<file path="src/rtl/puck_engine.sv">
// puck_engine: per-frame puck motion, paddle hits, wall reflection, goal scoring and game FSM.
// Latency: state and outputs update one clk after tick rises; goal pulses are one clk wide, aligned with the score.
// Backpressure: none, every tick rising edge is consumed. Optional friction is built when PUCK_FRICTION_EN is defined.
module puck_engine #(
  parameter int COORD_W        = 10,
  parameter int VEL_W          = 5,
  parameter int SCORE_W        = 3,
  parameter int WIN_SCORE      = 5,
  parameter int X_MIN          = 234,
  parameter int X_MAX          = 694,
  parameter int Y_MIN          = 111,
  parameter int Y_MAX          = 431,
  parameter int GOAL_Y_LO      = 246,
  parameter int GOAL_Y_HI      = 296,
  parameter int CENTER_X       = 464,
  parameter int CENTER_Y       = 271,
  parameter int SERVE_OFF      = 137,
  parameter int HIT_R2         = 700,
  parameter int VMAX           = 7,
  parameter int SERVE_VX       = 7,
  parameter int HOLD_TICKS     = 30,
  parameter int FRICTION_TICKS = 16
) (
  input  logic               clk,
  input  logic               clr,
  input  logic               tick,
  input  logic               restart,
  input  logic [COORD_W-1:0] ball1_x,
  input  logic [COORD_W-1:0] ball1_y,
  input  logic [COORD_W-1:0] ball2_x,
  input  logic [COORD_W-1:0] ball2_y,
  output logic [COORD_W-1:0] puck_x,
  output logic [COORD_W-1:0] puck_y,
  output logic [VEL_W-1:0]   vel_x,
  output logic [VEL_W-1:0]   vel_y,
  output logic [SCORE_W-1:0] score1,
  output logic [SCORE_W-1:0] score2,
  output logic               goal1,
  output logic               goal2,
  output logic               game_over,
  output logic [1:0]         state
);

  localparam int DW  = COORD_W + 1;   // signed coordinate difference
  localparam int SW  = COORD_W + 2;   // signed next position / velocity sum
  localparam int PW  = 2 * DW;        // signed square
  localparam int D2W = 2 * DW + 1;    // sum of squares
  localparam int HW  = $clog2(HOLD_TICKS);

  typedef enum logic [1:0] {PLAY = 2'd0, HOLD = 2'd1, RESPAWN = 2'd2, OVER = 2'd3} state_t;

  localparam logic [COORD_W-1:0]   X_MIN_C   = COORD_W'(X_MIN);
  localparam logic [COORD_W-1:0]   X_MAX_C   = COORD_W'(X_MAX);
  localparam logic [COORD_W-1:0]   Y_MIN_C   = COORD_W'(Y_MIN);
  localparam logic [COORD_W-1:0]   Y_MAX_C   = COORD_W'(Y_MAX);
  localparam logic [COORD_W-1:0]   GY_LO_C   = COORD_W'(GOAL_Y_LO);
  localparam logic [COORD_W-1:0]   GY_HI_C   = COORD_W'(GOAL_Y_HI);
  localparam logic [COORD_W-1:0]   CX_C      = COORD_W'(CENTER_X);
  localparam logic [COORD_W-1:0]   CY_C      = COORD_W'(CENTER_Y);
  localparam logic [COORD_W-1:0]   RESP_L_C  = COORD_W'(CENTER_X - SERVE_OFF);
  localparam logic [COORD_W-1:0]   RESP_R_C  = COORD_W'(CENTER_X + SERVE_OFF);
  localparam logic signed [SW-1:0] X_MIN_S   = SW'(X_MIN);
  localparam logic signed [SW-1:0] X_MAX_S   = SW'(X_MAX);
  localparam logic signed [SW-1:0] Y_MIN_S   = SW'(Y_MIN);
  localparam logic signed [SW-1:0] Y_MAX_S   = SW'(Y_MAX);
  localparam logic signed [SW-1:0] VMAX_S    = SW'(VMAX);
  localparam logic [VEL_W-1:0]     VMAX_P    = VEL_W'(VMAX);
  localparam logic [VEL_W-1:0]     VMAX_N    = VEL_W'(-VMAX);
  localparam logic [VEL_W-1:0]     SERVE_V   = VEL_W'(SERVE_VX);
  localparam logic [SCORE_W-1:0]   WIN_C     = SCORE_W'(WIN_SCORE);
  localparam logic [D2W-1:0]       HIT_R2_C  = D2W'(HIT_R2);
  localparam logic [HW-1:0]        HOLD_LAST = HW'(HOLD_TICKS - 1);

  state_t               st_q, st_d;
  logic                 tick_q, step, left_q, left_d;
  logic [HW-1:0]        hold_q, hold_d;
  logic [COORD_W-1:0]   puck_x_d, puck_y_d;
  logic [VEL_W-1:0]     vel_x_d, vel_y_d, vx_h, vy_h, vx_f, vy_f;
  logic [SCORE_W-1:0]   score1_d, score2_d;
  logic                 goal1_d, goal2_d;
  logic signed [DW-1:0] dx1, dy1, dx2, dy2;
  logic [D2W-1:0]       d2_1, d2_2;
  logic signed [SW-1:0] nx, ny;
  logic                 in_win, goal_l, goal_r, hit1, hit2;

  function automatic logic signed [DW-1:0] diff(input logic [COORD_W-1:0] a, input logic [COORD_W-1:0] b);
    return $signed({1'b0, a}) - $signed({1'b0, b});
  endfunction

  function automatic logic [D2W-1:0] sq(input logic signed [DW-1:0] d);
    logic signed [PW-1:0] p;
    p = PW'(d) * PW'(d);
    return D2W'($unsigned(p));
  endfunction

  // Velocity after adding a paddle offset, clamped to +/-VMAX.
  function automatic logic [VEL_W-1:0] sat(input logic signed [SW-1:0] v);
    if (v > VMAX_S)       return VMAX_P;
    else if (v < -VMAX_S) return VMAX_N;
    else                  return v[VEL_W-1:0];
  endfunction

  assign step      = tick & ~tick_q;
  assign state     = st_q;
  assign game_over = (st_q == OVER);

  assign dx1  = diff(puck_x, ball1_x);
  assign dy1  = diff(puck_y, ball1_y);
  assign dx2  = diff(puck_x, ball2_x);
  assign dy2  = diff(puck_y, ball2_y);
  assign d2_1 = sq(dx1) + sq(dy1);
  assign d2_2 = sq(dx2) + sq(dy2);
  assign hit1 = (d2_1 <= HIT_R2_C);
  assign hit2 = (d2_2 <= HIT_R2_C);

  assign in_win = (puck_y >= GY_LO_C) && (puck_y <= GY_HI_C);
  assign goal_l = (puck_x <= X_MIN_C) && in_win;
  assign goal_r = (puck_x >= X_MAX_C) && in_win;

  // Paddle hit: paddle 1 wins when both are in range.
  always_comb begin
    vx_h = vel_x;
    vy_h = vel_y;
    if (hit1) begin
      vx_h = sat(SW'($signed(vel_x)) + SW'(dx1));
      vy_h = sat(SW'($signed(vel_y)) + SW'(dy1));
    end else if (hit2) begin
      vx_h = sat(SW'($signed(vel_x)) + SW'(dx2));
      vy_h = sat(SW'($signed(vel_y)) + SW'(dy2));
    end
  end

`ifdef PUCK_FRICTION_EN
  localparam int            FW        = $clog2(FRICTION_TICKS);
  localparam logic [FW-1:0] FRIC_LAST = FW'(FRICTION_TICKS - 1);
  logic [FW-1:0] fric_q, fric_d;
  logic          fric_hit;

  function automatic logic [VEL_W-1:0] toward0(input logic [VEL_W-1:0] v);
    if (v == '0)          return v;
    else if (v[VEL_W-1])  return v + 1'b1;
    else                  return v - 1'b1;
  endfunction

  assign fric_hit = (fric_q == FRIC_LAST);
  assign vx_f     = fric_hit ? toward0(vx_h) : vx_h;
  assign vy_f     = fric_hit ? toward0(vy_h) : vy_h;

  // Friction step counter, only advances on non-goal PLAY steps.
  always_ff @(posedge clk or posedge clr) begin
    if (clr) fric_q <= '0;
    else     fric_q <= fric_d;
  end
`else
  // FRICTION_TICKS has no effect without the friction feature.
  localparam int unused_fric_ticks = FRICTION_TICKS;
  assign vx_f = vx_h;
  assign vy_f = vy_h;
`endif

  assign nx = $signed({2'b00, puck_x}) + SW'($signed(vx_f));
  assign ny = $signed({2'b00, puck_y}) + SW'($signed(vy_f));

  // Next-state and datapath: restart beats step; nothing moves between steps.
  always_comb begin
    st_d     = st_q;
    puck_x_d = puck_x;
    puck_y_d = puck_y;
    vel_x_d  = vel_x;
    vel_y_d  = vel_y;
    score1_d = score1;
    score2_d = score2;
    goal1_d  = 1'b0;
    goal2_d  = 1'b0;
    hold_d   = hold_q;
    left_d   = left_q;
`ifdef PUCK_FRICTION_EN
    fric_d   = fric_q;
`endif
    if (restart) begin
      st_d     = PLAY;
      puck_x_d = CX_C;
      puck_y_d = CY_C;
      vel_x_d  = SERVE_V;
      vel_y_d  = '0;
      score1_d = '0;
      score2_d = '0;
      hold_d   = '0;
      left_d   = 1'b0;
`ifdef PUCK_FRICTION_EN
      fric_d   = '0;
`endif
    end else if (step) begin
      case (st_q)
        PLAY: begin
          if (goal_l || goal_r) begin
            vel_x_d = '0;
            vel_y_d = '0;
            st_d    = HOLD;
            left_d  = goal_l;
            if (goal_l) begin
              goal1_d = 1'b1;
              if (score1 != WIN_C) score1_d = score1 + 1'b1;
            end else begin
              goal2_d = 1'b1;
              if (score2 != WIN_C) score2_d = score2 + 1'b1;
            end
          end else begin
`ifdef PUCK_FRICTION_EN
            fric_d = fric_hit ? '0 : fric_q + 1'b1;
`endif
            vel_x_d  = vx_f;
            vel_y_d  = vy_f;
            puck_x_d = nx[COORD_W-1:0];
            puck_y_d = ny[COORD_W-1:0];
            if (nx < X_MIN_S)      begin puck_x_d = X_MIN_C; vel_x_d = -vx_f; end
            else if (nx > X_MAX_S) begin puck_x_d = X_MAX_C; vel_x_d = -vx_f; end
            if (ny < Y_MIN_S)      begin puck_y_d = Y_MIN_C; vel_y_d = -vy_f; end
            else if (ny > Y_MAX_S) begin puck_y_d = Y_MAX_C; vel_y_d = -vy_f; end
          end
        end
        HOLD: begin
          vel_x_d = '0;
          vel_y_d = '0;
          if (hold_q == HOLD_LAST) begin
            hold_d = '0;
            // Puck is placed on leaving HOLD so the display shows it during RESPAWN/OVER.
            if (score1 == WIN_C || score2 == WIN_C) begin
              st_d     = OVER;
              puck_x_d = CX_C;
            end else begin
              st_d     = RESPAWN;
              puck_x_d = left_q ? RESP_L_C : RESP_R_C;
            end
            puck_y_d = CY_C;
          end else begin
            hold_d = hold_q + 1'b1;
          end
        end
        RESPAWN: begin
          puck_x_d = left_q ? RESP_L_C : RESP_R_C;
          puck_y_d = CY_C;
          vel_x_d  = '0;
          vel_y_d  = '0;
          st_d     = PLAY;
`ifdef PUCK_FRICTION_EN
          fric_d   = '0;
`endif
        end
        OVER: begin
          puck_x_d = CX_C;
          puck_y_d = CY_C;
          vel_x_d  = '0;
          vel_y_d  = '0;
        end
        default: st_d = PLAY;
      endcase
    end
  end

  // State registers; clr restores the power-on picture immediately.
  always_ff @(posedge clk or posedge clr) begin
    if (clr) begin
      tick_q <= 1'b0;
      st_q   <= PLAY;
      puck_x <= CX_C;
      puck_y <= CY_C;
      vel_x  <= SERVE_V;
      vel_y  <= '0;
      score1 <= '0;
      score2 <= '0;
      goal1  <= 1'b0;
      goal2  <= 1'b0;
      hold_q <= '0;
      left_q <= 1'b0;
    end else begin
      tick_q <= tick;
      st_q   <= st_d;
      puck_x <= puck_x_d;
      puck_y <= puck_y_d;
      vel_x  <= vel_x_d;
      vel_y  <= vel_y_d;
      score1 <= score1_d;
      score2 <= score2_d;
      goal1  <= goal1_d;
      goal2  <= goal2_d;
      hold_q <= hold_d;
      left_q <= left_d;
    end
  end

endmodule

</file>
<file path="config.mk">
export PLATFORM = asap7
export DESIGN_NAME = puck_engine
export DESIGN_NICKNAME = d
export VERILOG_FILES = /design/src/rtl/puck_engine.sv
export SDC_FILE = /design/constraint.sdc
export NUM_CORES = 1
export LEC_CHECK = 0
export ABC_AREA = 1
export BUFFER_PORTS_ARGS = -buffer_cell BUFx4_ASAP7_75t_R
export CAP_MARGIN = 20
export CORE_MARGIN = 1
export CORE_UTILIZATION = 65
export CORNER = BC
export CTS_CLUSTER_SIZE = 16
export DETAILED_ROUTE_END_ITERATION = 8
export PLACE_DENSITY = 0.82
export REMOVE_ABC_BUFFERS = 1
export SYNTH_ARGS = -nofsm -noshare
export SYNTH_HDL_FRONTEND = slang
export SYNTH_SLANG_ARGS = --single-unit
</file>
<file path="constraint.sdc">
# times in ps, capacitances in fF
create_clock -name clk -period 1610 [get_ports clk]
set_input_delay 161 -clock clk [delete_from_list [all_inputs] [get_ports clk]]
set_output_delay 161 -clock clk [all_outputs]
set_load 1 [all_outputs]
</file>
# After elaboration in Yosys (flattened, before gate mapping)
# Cells that the tools add are included.
# Widths: inputs -> output; s select.
# totals
wordCells,163
regBits,47
output_inout_bits,41
in_bits,44
# op_classes
n_mul,4
bitwise_logic,2
n_lt_le_gt_ge,18
n_mux,76
n_addsub,17
reduce_logical,22
eq_ne,12
# op_table
cell,n
$mux 10,14
$mux 5,26
$mul 11x11->22,4
$add 5x11->12,4
$gt 12x4->1 const B,4
$lt 12x4->1 const B,4
$add 22x22->23,2
$le 23x10->1 const B,2
$sub 10x10->11,4
$pmux 10 s4,1
$mux 3,12
$pmux 10 s3,1
$add 11x5->12,2
$pmux 5 s2,2
$mux 1,15
$ne 3x3->1 const B,5
$reduce_bool 2->1,7
$gt 12x10->1 const B,1
$gt 12x11->1 const B,1
$lt 12x8->1 const B,1
$lt 12x9->1 const B,1
$ge 10x10->1 const B,1
$ge 10x8->1 const B,1
$le 10x8->1 const B,1
other kinds (23),35

# Longest topological paths before layout
# Gate-level depths: netlist of the first run.
# depth
ltp_word,15
depth_mapped,66
ltp_nobuf,64

# Worst setup path before layout of the first run
# Ideal clock, no wire load.
# synth_timing
kind,input to register
startpoint,input port ball1_x[1]
endpoint,register puck_x[6]
t_required_ps,1595.3
setup_time_ps,14.7
path_buffers,2
path_stages,61
t_arrival_ps,1283.4
slack_ps,312.0
cell_sequence,INVx1 > FAx1 > INVx1 > AOI211x1 > AO21x1 > OA211x2 > NOR2x1 > AND3x1 > OR3x1 > NAND2x1 > BUFx2 > BUFx2 > AND2x2 > FAx1 > INVx1 > FAx1 > INVx1 > FAx1 > [... 25 more ...] > INVx1 > AO21x1 > AO21x1 > AND2x2 > FAx1 > FAx1 > FAx1 > INVx1 > NAND3x1 > OAI21x1 > AOI21x1 > NAND2x1 > NAND2x1 > AND2x2 > AOI21x1 > AND2x2 > NAND2x1 > OA21x2
# synth_via
elab_chain_cells,14
word_cells_on_any_way,19
cone_classes,4 x add/sub; 1 x mul; 5 x order compare; 9 x mux
# synth_lines
element,line,source
start: declaration,28,"input logic [COORD_W-1:0] ball1_x,"
$sub 10x10->11 *,87,"return $signed({1'b0, a}) - $signed({1'b0, b});"
branches (longest 4 deep; another with $add 22x22->23),--,
$mux 5 *,124,if (hit1) begin
$add 11x5->12 *,161,"assign nx = $signed({2'b00, puck_x}) + SW'($signed(vx_f));"
$gt 12x11->1,217,else if (nx > X_MAX_S) begin puck_x_d = X_MAX_C; vel_x_d = -vx_f; end
$mux 10,217,
$mux 10 *,216,if (nx < X_MIN_S) begin puck_x_d = X_MIN_C; vel_x_d = -vx_f; end
$mux 10 *,196,if (goal_l || goal_r) begin
$pmux 10 s4 *,194,case (st_q)
$mux 10 *,193,end else if (step) begin
$mux 10 *,180,if (restart) begin
end signal: assignment,279,puck_x <= puck_x_d;
end: declaration,32,"output logic [COORD_W-1:0] puck_x,"
# Every way passes the cells marked *. The select of a mux whose other input is x is not followed.
# A chain may end at the register's enable or synchronous reset.

# Final worst setup path of the first run
# layout_timing
startpoint,input port ball2_y[0]
endpoint,register vel_y[1]
# layout_via
elab_chain_cells,15
word_cells_on_any_way,21
cone_classes,5 x add/sub; 1 x mul; 5 x order compare; 10 x mux
# layout_lines
element,line,source
start: declaration,31,"input logic [COORD_W-1:0] ball2_y,"
$sub 10x10->11 *,87,
branches (longest 4 deep; another with $add 22x22->23),--,
$mux 5 *,127,end else if (hit2) begin
$mux 5 *,124,
$add 11x5->12,162,"assign ny = $signed({2'b00, puck_y}) + SW'($signed(vy_f));"
$gt 12x10->1,219,else if (ny > Y_MAX_S) begin puck_y_d = Y_MAX_C; vel_y_d = -vy_f; end
$mux 5,219,
$mux 5 *,218,if (ny < Y_MIN_S) begin puck_y_d = Y_MIN_C; vel_y_d = -vy_f; end
$mux 5 *,196,
$pmux 5 s2 *,194,
$mux 5 *,193,
$mux 5 *,180,
end signal: assignment,282,vel_y <= vel_y_d;
end: declaration,35,"output logic [VEL_W-1:0] vel_y,"
# Marks and branches as above.

==> flow_summary.toml, run 1 <==
[finish]
final_common_cell = "INVx1"
synthToLayoutAreaGrowth_pct = 2.75
nets = 3726
drive_above_1_share_pct = 27.9
instances_no_fill = 3553
nFillCells = 2834
most-common-layout-cells = "INVx1 (731), XOR2x2 (353), NOR2x1 (348)"
antenna-diode-count = 0

[sta]
worst_slack_ps = 182
relSlewSlack_pct = 32.1
max_clock_freq_ghz = 0.700
min_period_ps = 1428
holdWs_ps = 52.9
setup_viol = 0
slew_violations = 0
finClkSkew_ps = 2.39
tightest_slew_ps = 217
rsz0062_at_grt = "false"
hold_violations = 0
setup-tns-final_ps = 0
fin_crit_sh_pct = 88.7

[worst_setup_path]
crit_slowest_cell = "FAx1"
arrival_ps = 1451
worstSetupPathType = "input port to flip-flop"
rr_endpoint = "vel_y[1]$_DFFE_PP0P_"
cp_max_fo = 11
cp-start-kind = "input port"
r2r_slack_ps = 240
endpoint_kind = "flip-flop"
r2r-start = "puck_y[0]$_DFFE_PP1P_"
required_ps = 1633
reg2reg_depth = 54
cpPeakStageDelay_ps = 150

[drt]
drtPass1Iterations = 4
wl_per_cell_um = 2.03
drt-vias-per-instance = 7.32
finalWirelength_um = 7200
via_count = 26000
drcViolationCount = 0
first_iter_violations = 486
ant_nets = 0

[clocking]
cts_sinks = 47
clk_latency_ps = 37
cts_buffer_depth = 2
cts_tree = "built"
cts_setup_buffers = 0
path_clk_slew_ps = 13
h-tree-depth = 2
cts_made_buffers = 5
cts_root_buf = "BUFx8"
cts_hold_buffers = 0
cts_resized = 0

[synth]
synth.distinct_cells = 48
yosysSeqAreaShare_pct = 4.92
synth_top_area_share_pct = 17.1
synthTopCellsByArea = "FAx1 (17%), XOR2x2 (16%), INVx1 (8.8%), NOR2x1 (8.4%), AND2x2 (6.2%)"
ys.flop_type = "DFFASRHQNx1"
netlist_instances = 3328
synth_area_um2 = 362
ys_warn_count = 1
post-synth-top-area-cell = "FAx1"
synth-async-reset-ratio_pct = 100
ys_ff_latch = 47
syn_avg_cell_area_um2 = 0.109

[place]
gp_congestion = 0.610
pre_cts_slack_ps = 161
hpwl_um = 6330
place_inst = 3545
portBuffers = 84

[floorplanning]
num_io_pins = 85
num_rows = 87
dieArea_um2 = 655
core-area_um2 = 553
die_x_um = 25.6
die_h_um = 25.6
initial_core_util_pct = 65.5

[global_routing]
gr-total-overflow = 0
grt_pass1_vias = 25500
grt_pass1_wl_um = 11900
track_usage_pct = 13.6
grt_max_degree = 48

[min_path]
hold_path_end = "vel_x[2]$_DFFE_PP1P_"
hold_depth = 2
hold_class = "flip-flop to flip-flop"
hold_start = "vel_x[2]$_DFFE_PP1P_"

[job]
cap_viol_max_count = 0

[status]
status = "finished clean"
-- critical path: cells and delay by family --
kind	cells	cell delay, ps
xor gates and xnor gates	5	133
buffers and inverters	9	208
AOI/OAI and AO/OA	14	204
adders and majority gates	7	364
and+or+nand+nor	20	363
-- kinds of logic (layout without fill, tap and decap cells) --
family,after synthesis,after routing,share of synthesized area [%]
buffers and inverters,837,842,11.1
adder cells (fa/ha/maj),333,333,18.2
flip-flops,47,47,4.92
AO/OA/AOI/OAI,629,629,19.4
AND/OR/NAND/NOR,1067,1067,28.0
other,1,47,0.0121
XOR/XNOR,414,414,18.4
-- worst max-delay path by stage --
stage | endpoint | slack [ps] | depth (start not counted) | startpoint
finish | vel_y[1]$_DFFE_PP0P_ | 182 | 55 | ball2_y[0]
global route | vel_y[1]$_DFFE_PP0P_ | 145 | 55 | ball2_y[0]
CTS | vel_y[1]$_DFFE_PP0P_ | 196 | 55 | ball2_y[0]
detailed placement | vel_y[1]$_DFFE_PP0P_ | 161 | 55 | ball2_y[0]
global placement | vel_y[1]$_DFFE_PP0P_ | 194 | 55 | ball2_y[0]
floorplan | puck_x[6]$_DFFE_PP1P_ | 283 | 52 | ball1_y[1]
-- cell type report --
type                    instances  area, µm²  share of cell area [%]
clock inverters                 1     0.0729                  0.0196
clock buffers                   7       1.28                   0.345
inverters                     747       33.0                    8.87
flip-flops and latches         47       17.8                    4.79
tie cells                      47       2.06                   0.553
repair buffers                 87       8.84                    2.38
well taps                     174       5.07                    1.36
multi-input cells            2443        304                    81.7
-- cells in the mapped netlist (all sizes together), types with 13 or more instances --
cell         n
INV        747
NOR2       373
XOR2       354
FA         304
AND2       260
NAND2      245
OAI21      155
AO21       149
AOI21      146
BUF         90
AND3        80
OA21        63
XNOR2       60
AO32        54
DFFASRHQN   47
NAND3       40
MAJ         29
OR2         19
NOR3        15
AOI22       14
AO221       13
-- stage by stage --
step | utilization, % | instance area, µm²
6_report | 67.2 | 372
2_1_floorplan | - | 357
3_5_place_dp | 67.0 | 371
4_1_cts | 67.2 | 372
5_1_grt | 67.2 | 372
3_3_place_gp | 67.0 | 371
-- layer usage --
metal	part of all wire [%]	GRT usage (%)	wire (µm)	vias up
M1	-	-	-	9648
M6	0	0	0	0
M3	56	31.7	4020	1562
M7	0	0	0	-
M5	1.3	1.02	95	0
M2	32	30.0	2320	14700
M4	11	2.13	770	106
-- state kept, by name, summed over array words and instances (netlist names) --
name    flops
score2      3
tick_q      1
hold_q      5
goal1       1
state       2
puck_x     10
score1      3
left_q      1
goal2       1
vel_x       5
puck_y     10
vel_y       5
Power of run 1 is left out: the tool's default activity adds up to more than one toggle a clock period on the data nets, which glitch-free logic cannot reach.
==> run 2, diff against run 1 <==
--- a/config.mk
+++ b/config.mk
@@ -6,7 +6,7 @@
 export NUM_CORES = 1
 export LEC_CHECK = 0
 export ABC_AREA = 1
-export BUFFER_PORTS_ARGS = -buffer_cell BUFx4_ASAP7_75t_R
+export BUFFER_PORTS_ARGS = -buffer_cell BUFx2_ASAP7_75t_R
 export CAP_MARGIN = 20
 export CORE_MARGIN = 1
 export CORE_UTILIZATION = 65
@@ -14,6 +14,7 @@
 export CTS_CLUSTER_SIZE = 16
 export DETAILED_ROUTE_END_ITERATION = 8
 export PLACE_DENSITY = 0.82
+export RECOVER_POWER = 25
 export REMOVE_ABC_BUFFERS = 1
 export SYNTH_ARGS = -nofsm -noshare
 export SYNTH_HDL_FRONTEND = slang
==> run 2 against run 1 <==
Net effect:
- fmax increased by 0.32%
- sequential cell count stayed put
- non-clock buffer count is the same
- design area is 0.69% lower
- sequential share of layout area is essentially flat
- critical endpoint unchanged
- cell count did not move
- utilization decreased by 0.46 points
- register-to-register slack improved by 3 ps
- die area unchanged
- hold slack better by 0.20 ps
- clock-buffer cell count is 1 higher
- first-iteration DRC count rose by 15%
==> flow_summary.toml, run 2 (synthesis results as in run 1) <==
[drt]
drtPass1Iterations = 4
first_iter_violations = 557
finalWirelength_um = 7180
wl_per_cell_um = 2.02
ant_nets = 0
drt-vias-per-instance = 7.28
via_count = 25900
drcViolationCount = 0

[finish]
nets = 3726
largestRegisters = "puck_x: 10 flops, puck_y: 10 flops"
final_common_cell = "INVx1"
drive_above_1_share_pct = 27.9
nFillCells = 2916
synthToLayoutAreaGrowth_pct = 2.04
most-common-layout-cells = "INVx1 (731), XOR2x2 (353), NOR2x1 (348)"
antenna-diode-count = 0

[clocking]
clk_latency_ps = 38
cts_hold_buffers = 0
cts_root_buf = "BUFx8"
cts_made_buffers = 5
cts_resized = 0
cts_buffer_depth = 2
path_clk_slew_ps = 14
h-tree-depth = 2
cts_setup_buffers = 0
cts_tree = "built"
cts_sinks = 47

[worst_setup_path]
reg2reg_depth = 52
arrival_ps = 1446
endpoint_kind = "flip-flop"
crit_start = "ball2_y[0]"
required_ps = 1633
worstSetupPathType = "input port to flip-flop"
cpPeakStageDelay_ps = 148
crit_slowest_cell = "FAx1"
crit_path_end = "vel_y[1]$_DFFE_PP0P_"
rr_endpoint = "vel_y[1]$_DFFE_PP0P_"
cp_max_fo = 11
cp-start-kind = "input port"
r2r-start = "puck_y[1]$_DFFE_PP1P_"
path_depth = 55
cpLargestDelayFamily = "simple AND/OR/NAND/NOR gates"
cp_num_buf_inv = 9
r2r_slack_ps = 243

[floorplanning]
dieArea_um2 = 655
initial_core_util_pct = 65.5
die_h_um = 25.6
die_x_um = 25.6
num_io_pins = 85
num_rows = 87
core-area_um2 = 553

[global_routing]
grt_max_degree = 48
grt_pass1_wl_um = 11900
grt_pass1_vias = 25200
track_usage_pct = 13.5
gr-total-overflow = 0

[job]
cap_viol_max_count = 0

[sta]
max_clock_freq_ghz = 0.702
slew_violations = 0
min_period_ps = 1424
rsz0062_at_grt = "false"
relSlewSlack_pct = 30.9
setup_viol = 0
hold_violations = 0
setup-tns-final_ps = 0
finClkSkew_ps = 3.00
tightest_slew_ps = 221
worst_slack_ps = 186
fin_crit_sh_pct = 88.4
holdWs_ps = 53.1

[place]
gp_congestion = 0.614
hpwl_um = 6360
portBuffers = 84
pre_cts_slack_ps = 168

[status]
status = "finished clean"

[min_path]
hold_class = "flip-flop to flip-flop"
hold_start = "hold_q[1]$_DFFE_PP0P_"
[run 2: cell count changes in the layout (fill, tap and decap cells not counted), sizes merged]
cell	previous run	this run
BUF	94	95
INV	748	747
[run 2: area by class of cell]
type | instances | area, µm² | share of cell area (%)
Tap cell | 174 | 5.07 | 1.37
Clock buffer | 8 | 1.25 | 0.339
Tie cell | 47 | 2.06 | 0.557
Inverter | 747 | 33.0 | 8.93
Multi-Input combinational cell | 2443 | 304 | 82.3
Sequential cell | 47 | 17.8 | 4.82
Timing Repair Buffer | 87 | 6.37 | 1.73
[run 2: how the worst min path moves through the flow]
stage / endpoint / slack, ps / depth (start not counted)
floorplan: vel_x[2]$_DFFE_PP1P_ / 49 / 2
global placement: hold_q[1]$_DFFE_PP0P_ / 50 / 2
detailed placement: vel_x[2]$_DFFE_PP1P_ / 52 / 2
CTS: vel_x[2]$_DFFE_PP1P_ / 52 / 2
global route: vel_x[2]$_DFFE_PP1P_ / 54 / 2
finish: hold_q[1]$_DFFE_PP0P_ / 53 / 2
[run 2: worst register-to-register path: cells and delay by family, from the launching register on]
family | cells | stage delay (ps)
AO/OA/AOI/OAI | 14 | 211
XOR/XNOR | 5 | 132
adder cells (fa/ha/maj) | 7 | 387
buffers and inverters | 7 | 184
flip-flops | 1 | 81
AND/OR/NAND/NOR | 19 | 359
[run 2: through the flow]
stage	instance area [µm²]	cells	util (%)
floorplan	357	3284	-
global placement	368	3545	66.6
detailed placement	368	3545	66.6
CTS	369	3553	66.8
global route	369	3553	66.8
finish	369	3553	66.8
[run 2: layer usage]
layer	GRT usage [%]	vias to the layer above	wire length, µm
M3	31.5	1442	4030
M1	-	9643	-
M5	1.25	0	116
M4	2.01	106	768
M7	0	-	0
M2	30.1	14700	2270
M6	0	0	0
Power of run 2 is left out for the same reason.
==> run 3, diff against run 2 <==
--- a/config.mk
+++ b/config.mk
@@ -9,11 +9,11 @@
 export BUFFER_PORTS_ARGS = -buffer_cell BUFx2_ASAP7_75t_R
 export CAP_MARGIN = 20
 export CORE_MARGIN = 1
-export CORE_UTILIZATION = 65
+export CORE_UTILIZATION = 59
 export CORNER = BC
 export CTS_CLUSTER_SIZE = 16
 export DETAILED_ROUTE_END_ITERATION = 8
-export PLACE_DENSITY = 0.82
+export PLACE_DENSITY = 0.78
 export RECOVER_POWER = 25
 export REMOVE_ABC_BUFFERS = 1
 export SYNTH_ARGS = -nofsm -noshare
==> constraint.sdc (replaced) <==
# times in ps, capacitances in fF
create_clock -name clk -period 1160 [get_ports clk]
set_input_delay 116 -clock clk [delete_from_list [all_inputs] [get_ports clk]]
set_output_delay 116 -clock clk [all_outputs]
set_load 1 [all_outputs]
==> run 3 against run 2 <==
Net effect:
- the run now ends with setup timing unresolved
- clock skew increased by 0.24 ps
- wire length increased by 10%
- hold slack got worse by 1.8 ps
- sequential cell count unchanged
- global-route usage about the same
- sequential share of layout area decreased by 0.66 points
- critical path depth increased by 10
- largest cell class unchanged
- highest routed layer unchanged
==> flow_summary.toml, run 3 (synthesis results as in run 1) <==
[sta]
rsz0062_at_grt = "true"
slew_violations = 0
finClkSkew_ps = 3.24
setup_viol = 3
tightest_slew_ps = 195
min_period_ps = 1164
holdWs_ps = 51.3
worst_slack_ps = -3.91
relSlewSlack_pct = 39.0
hold_violations = 0
max_clock_freq_ghz = 0.859
fin_crit_sh_pct = 100

[finish]
final_common_cell = "INVx1"
nets = 4356
antenna-diode-count = 0
drive_above_1_share_pct = 39.9
most-common-layout-cells = "INVx1 (719), BUFx3 (605), XOR2x2 (353)"
largestRegisters = "puck_x: 10 flops, puck_y: 10 flops"
synthToLayoutAreaGrowth_pct = 18.3

[drt]
first_iter_violations = 541
ant_nets = 0
drcViolationCount = 0
drtPass1Iterations = 4
wl_m4_um = 998
wl_per_cell_um = 1.89
finalWirelength_um = 7900
m2_length_um = 2540
via_count = 28800
drt-vias-per-instance = 6.86
m3_length_um = 4230

[global_routing]
use_m4_pct = 2.80
gr-total-overflow = 0
use_m3_pct = 30.3
grt_max_degree = 48
track_usage_pct = 13.5
grt_pass1_wl_um = 12800
grt_use_m2_pct = 30.7
grt-busiest-layer = "M2"
grt_pass1_vias = 27100

[place]
portBuffers = 84
gp_congestion = 0.615
hpwl_um = 7010

[worst_setup_path]
required_ps = 1182
cp_max_fo = 7
crit_slowest_cell = "FAx1"
arrival_ps = 1186
endpoint_kind = "flip-flop"
cpLargestDelayFamily = "simple AND/OR/NAND/NOR gates"
cp_num_buf_inv = 18
cpPeakStageDelay_ps = 41
worstSetupPathType = "input port to flip-flop"
cp-start-kind = "input port"

[floorplanning]
initial_core_util_pct = 59.6
die_x_um = 26.8
num_io_pins = 85
dieArea_um2 = 717
die_h_um = 26.8
num_rows = 91
core-area_um2 = 608

[clocking]
cts_tree = "built"
clk_latency_ps = 38
cts_sinks = 47
cts_hold_buffers = 0
cts_root_buf = "BUFx8"
cts_made_buffers = 5
h-tree-depth = 2
path_clk_slew_ps = 14
cts_buffer_depth = 2

[status]
violations = "setup timing"
status = "complete, but fails checks"

[min_path]
hold_class = "flip-flop to flip-flop"

[job]
cap_viol_max_count = 0
-- run 3: cell types whose count changed in the layout (fill, tap and decap cells not counted), sizes merged --
cell / delta
BUF: +627
INV: +2
-- run 3: metrics by stage --
stage / cells / setup TNS (ps) / util, % / setup WS, ps / area, µm²
floorplan: 3284 / -2932 / - / -122 / 357
global placement: 4114 / -1008 / 68.9 / -46.1 / 419
CTS: 4156 / 0 / 69.8 / 0.0558 / 424
global route: 4190 / -905 / 70.5 / -43.4 / 428
finish: 4190 / -4.47 / 70.5 / -3.91 / 428
detailed placement: 4114 / -1213 / 68.9 / -55.7 / 419
-- run 3: worst min-delay path, stage by stage, from the launching register on --
cell and delay [ps]:
DFFASRHQNx1 41, OA21x2 18, OAI21x1 5
-- run 3: path summary, 6_finish.rpt --
kind                       depth (start not counted)  slack, ps               endpoint             startpoint
max                                               65         -4   vel_x[2]$_DFFE_PP1P_             ball1_x[0]
min                                                2         51   vel_x[2]$_DFFE_PP1P_   vel_x[2]$_DFFE_PP1P_
max reg2reg                                       62          2   vel_y[4]$_DFFE_PP0P_  puck_y[2]$_DFFE_PP1P_
min reg2reg                                        2         51   vel_x[2]$_DFFE_PP1P_   vel_x[2]$_DFFE_PP1P_
max in group asynchronous                          3        954  puck_y[0]$_DFFE_PP1P_                    clr
min in group asynchronous                          3        119  hold_q[2]$_DFFE_PP0P_                    clr
-- run 3: repair_timing --
action	CTS	global route
pin swaps	122	134
cloned	0	1
endpoints found under the setup margin	24	27
setup buffers	36	33
gates resized for setup	33	29
-- run 3: metal layers --
metal	share of wire [%]	vias up
M1	-	10900
M2	32	16000
M3	54	1706
M4	13	114
M5	1.6	0
M6	0	0
M7	0	-
-- run 3: area by class of cell --
class                           count  area [µm²]
Tie cell                           47        2.06
Timing Repair Buffer              717        63.6
Clock inverter                      2       0.160
Inverter                          747        33.2
Clock buffer                        5       0.875
Multi-Input combinational cell   2443         305
Sequential cell                    47        17.8
Fill cell                        3040         180
Tap cell                          182        5.31
Power of run 3 is left out for the same reason.
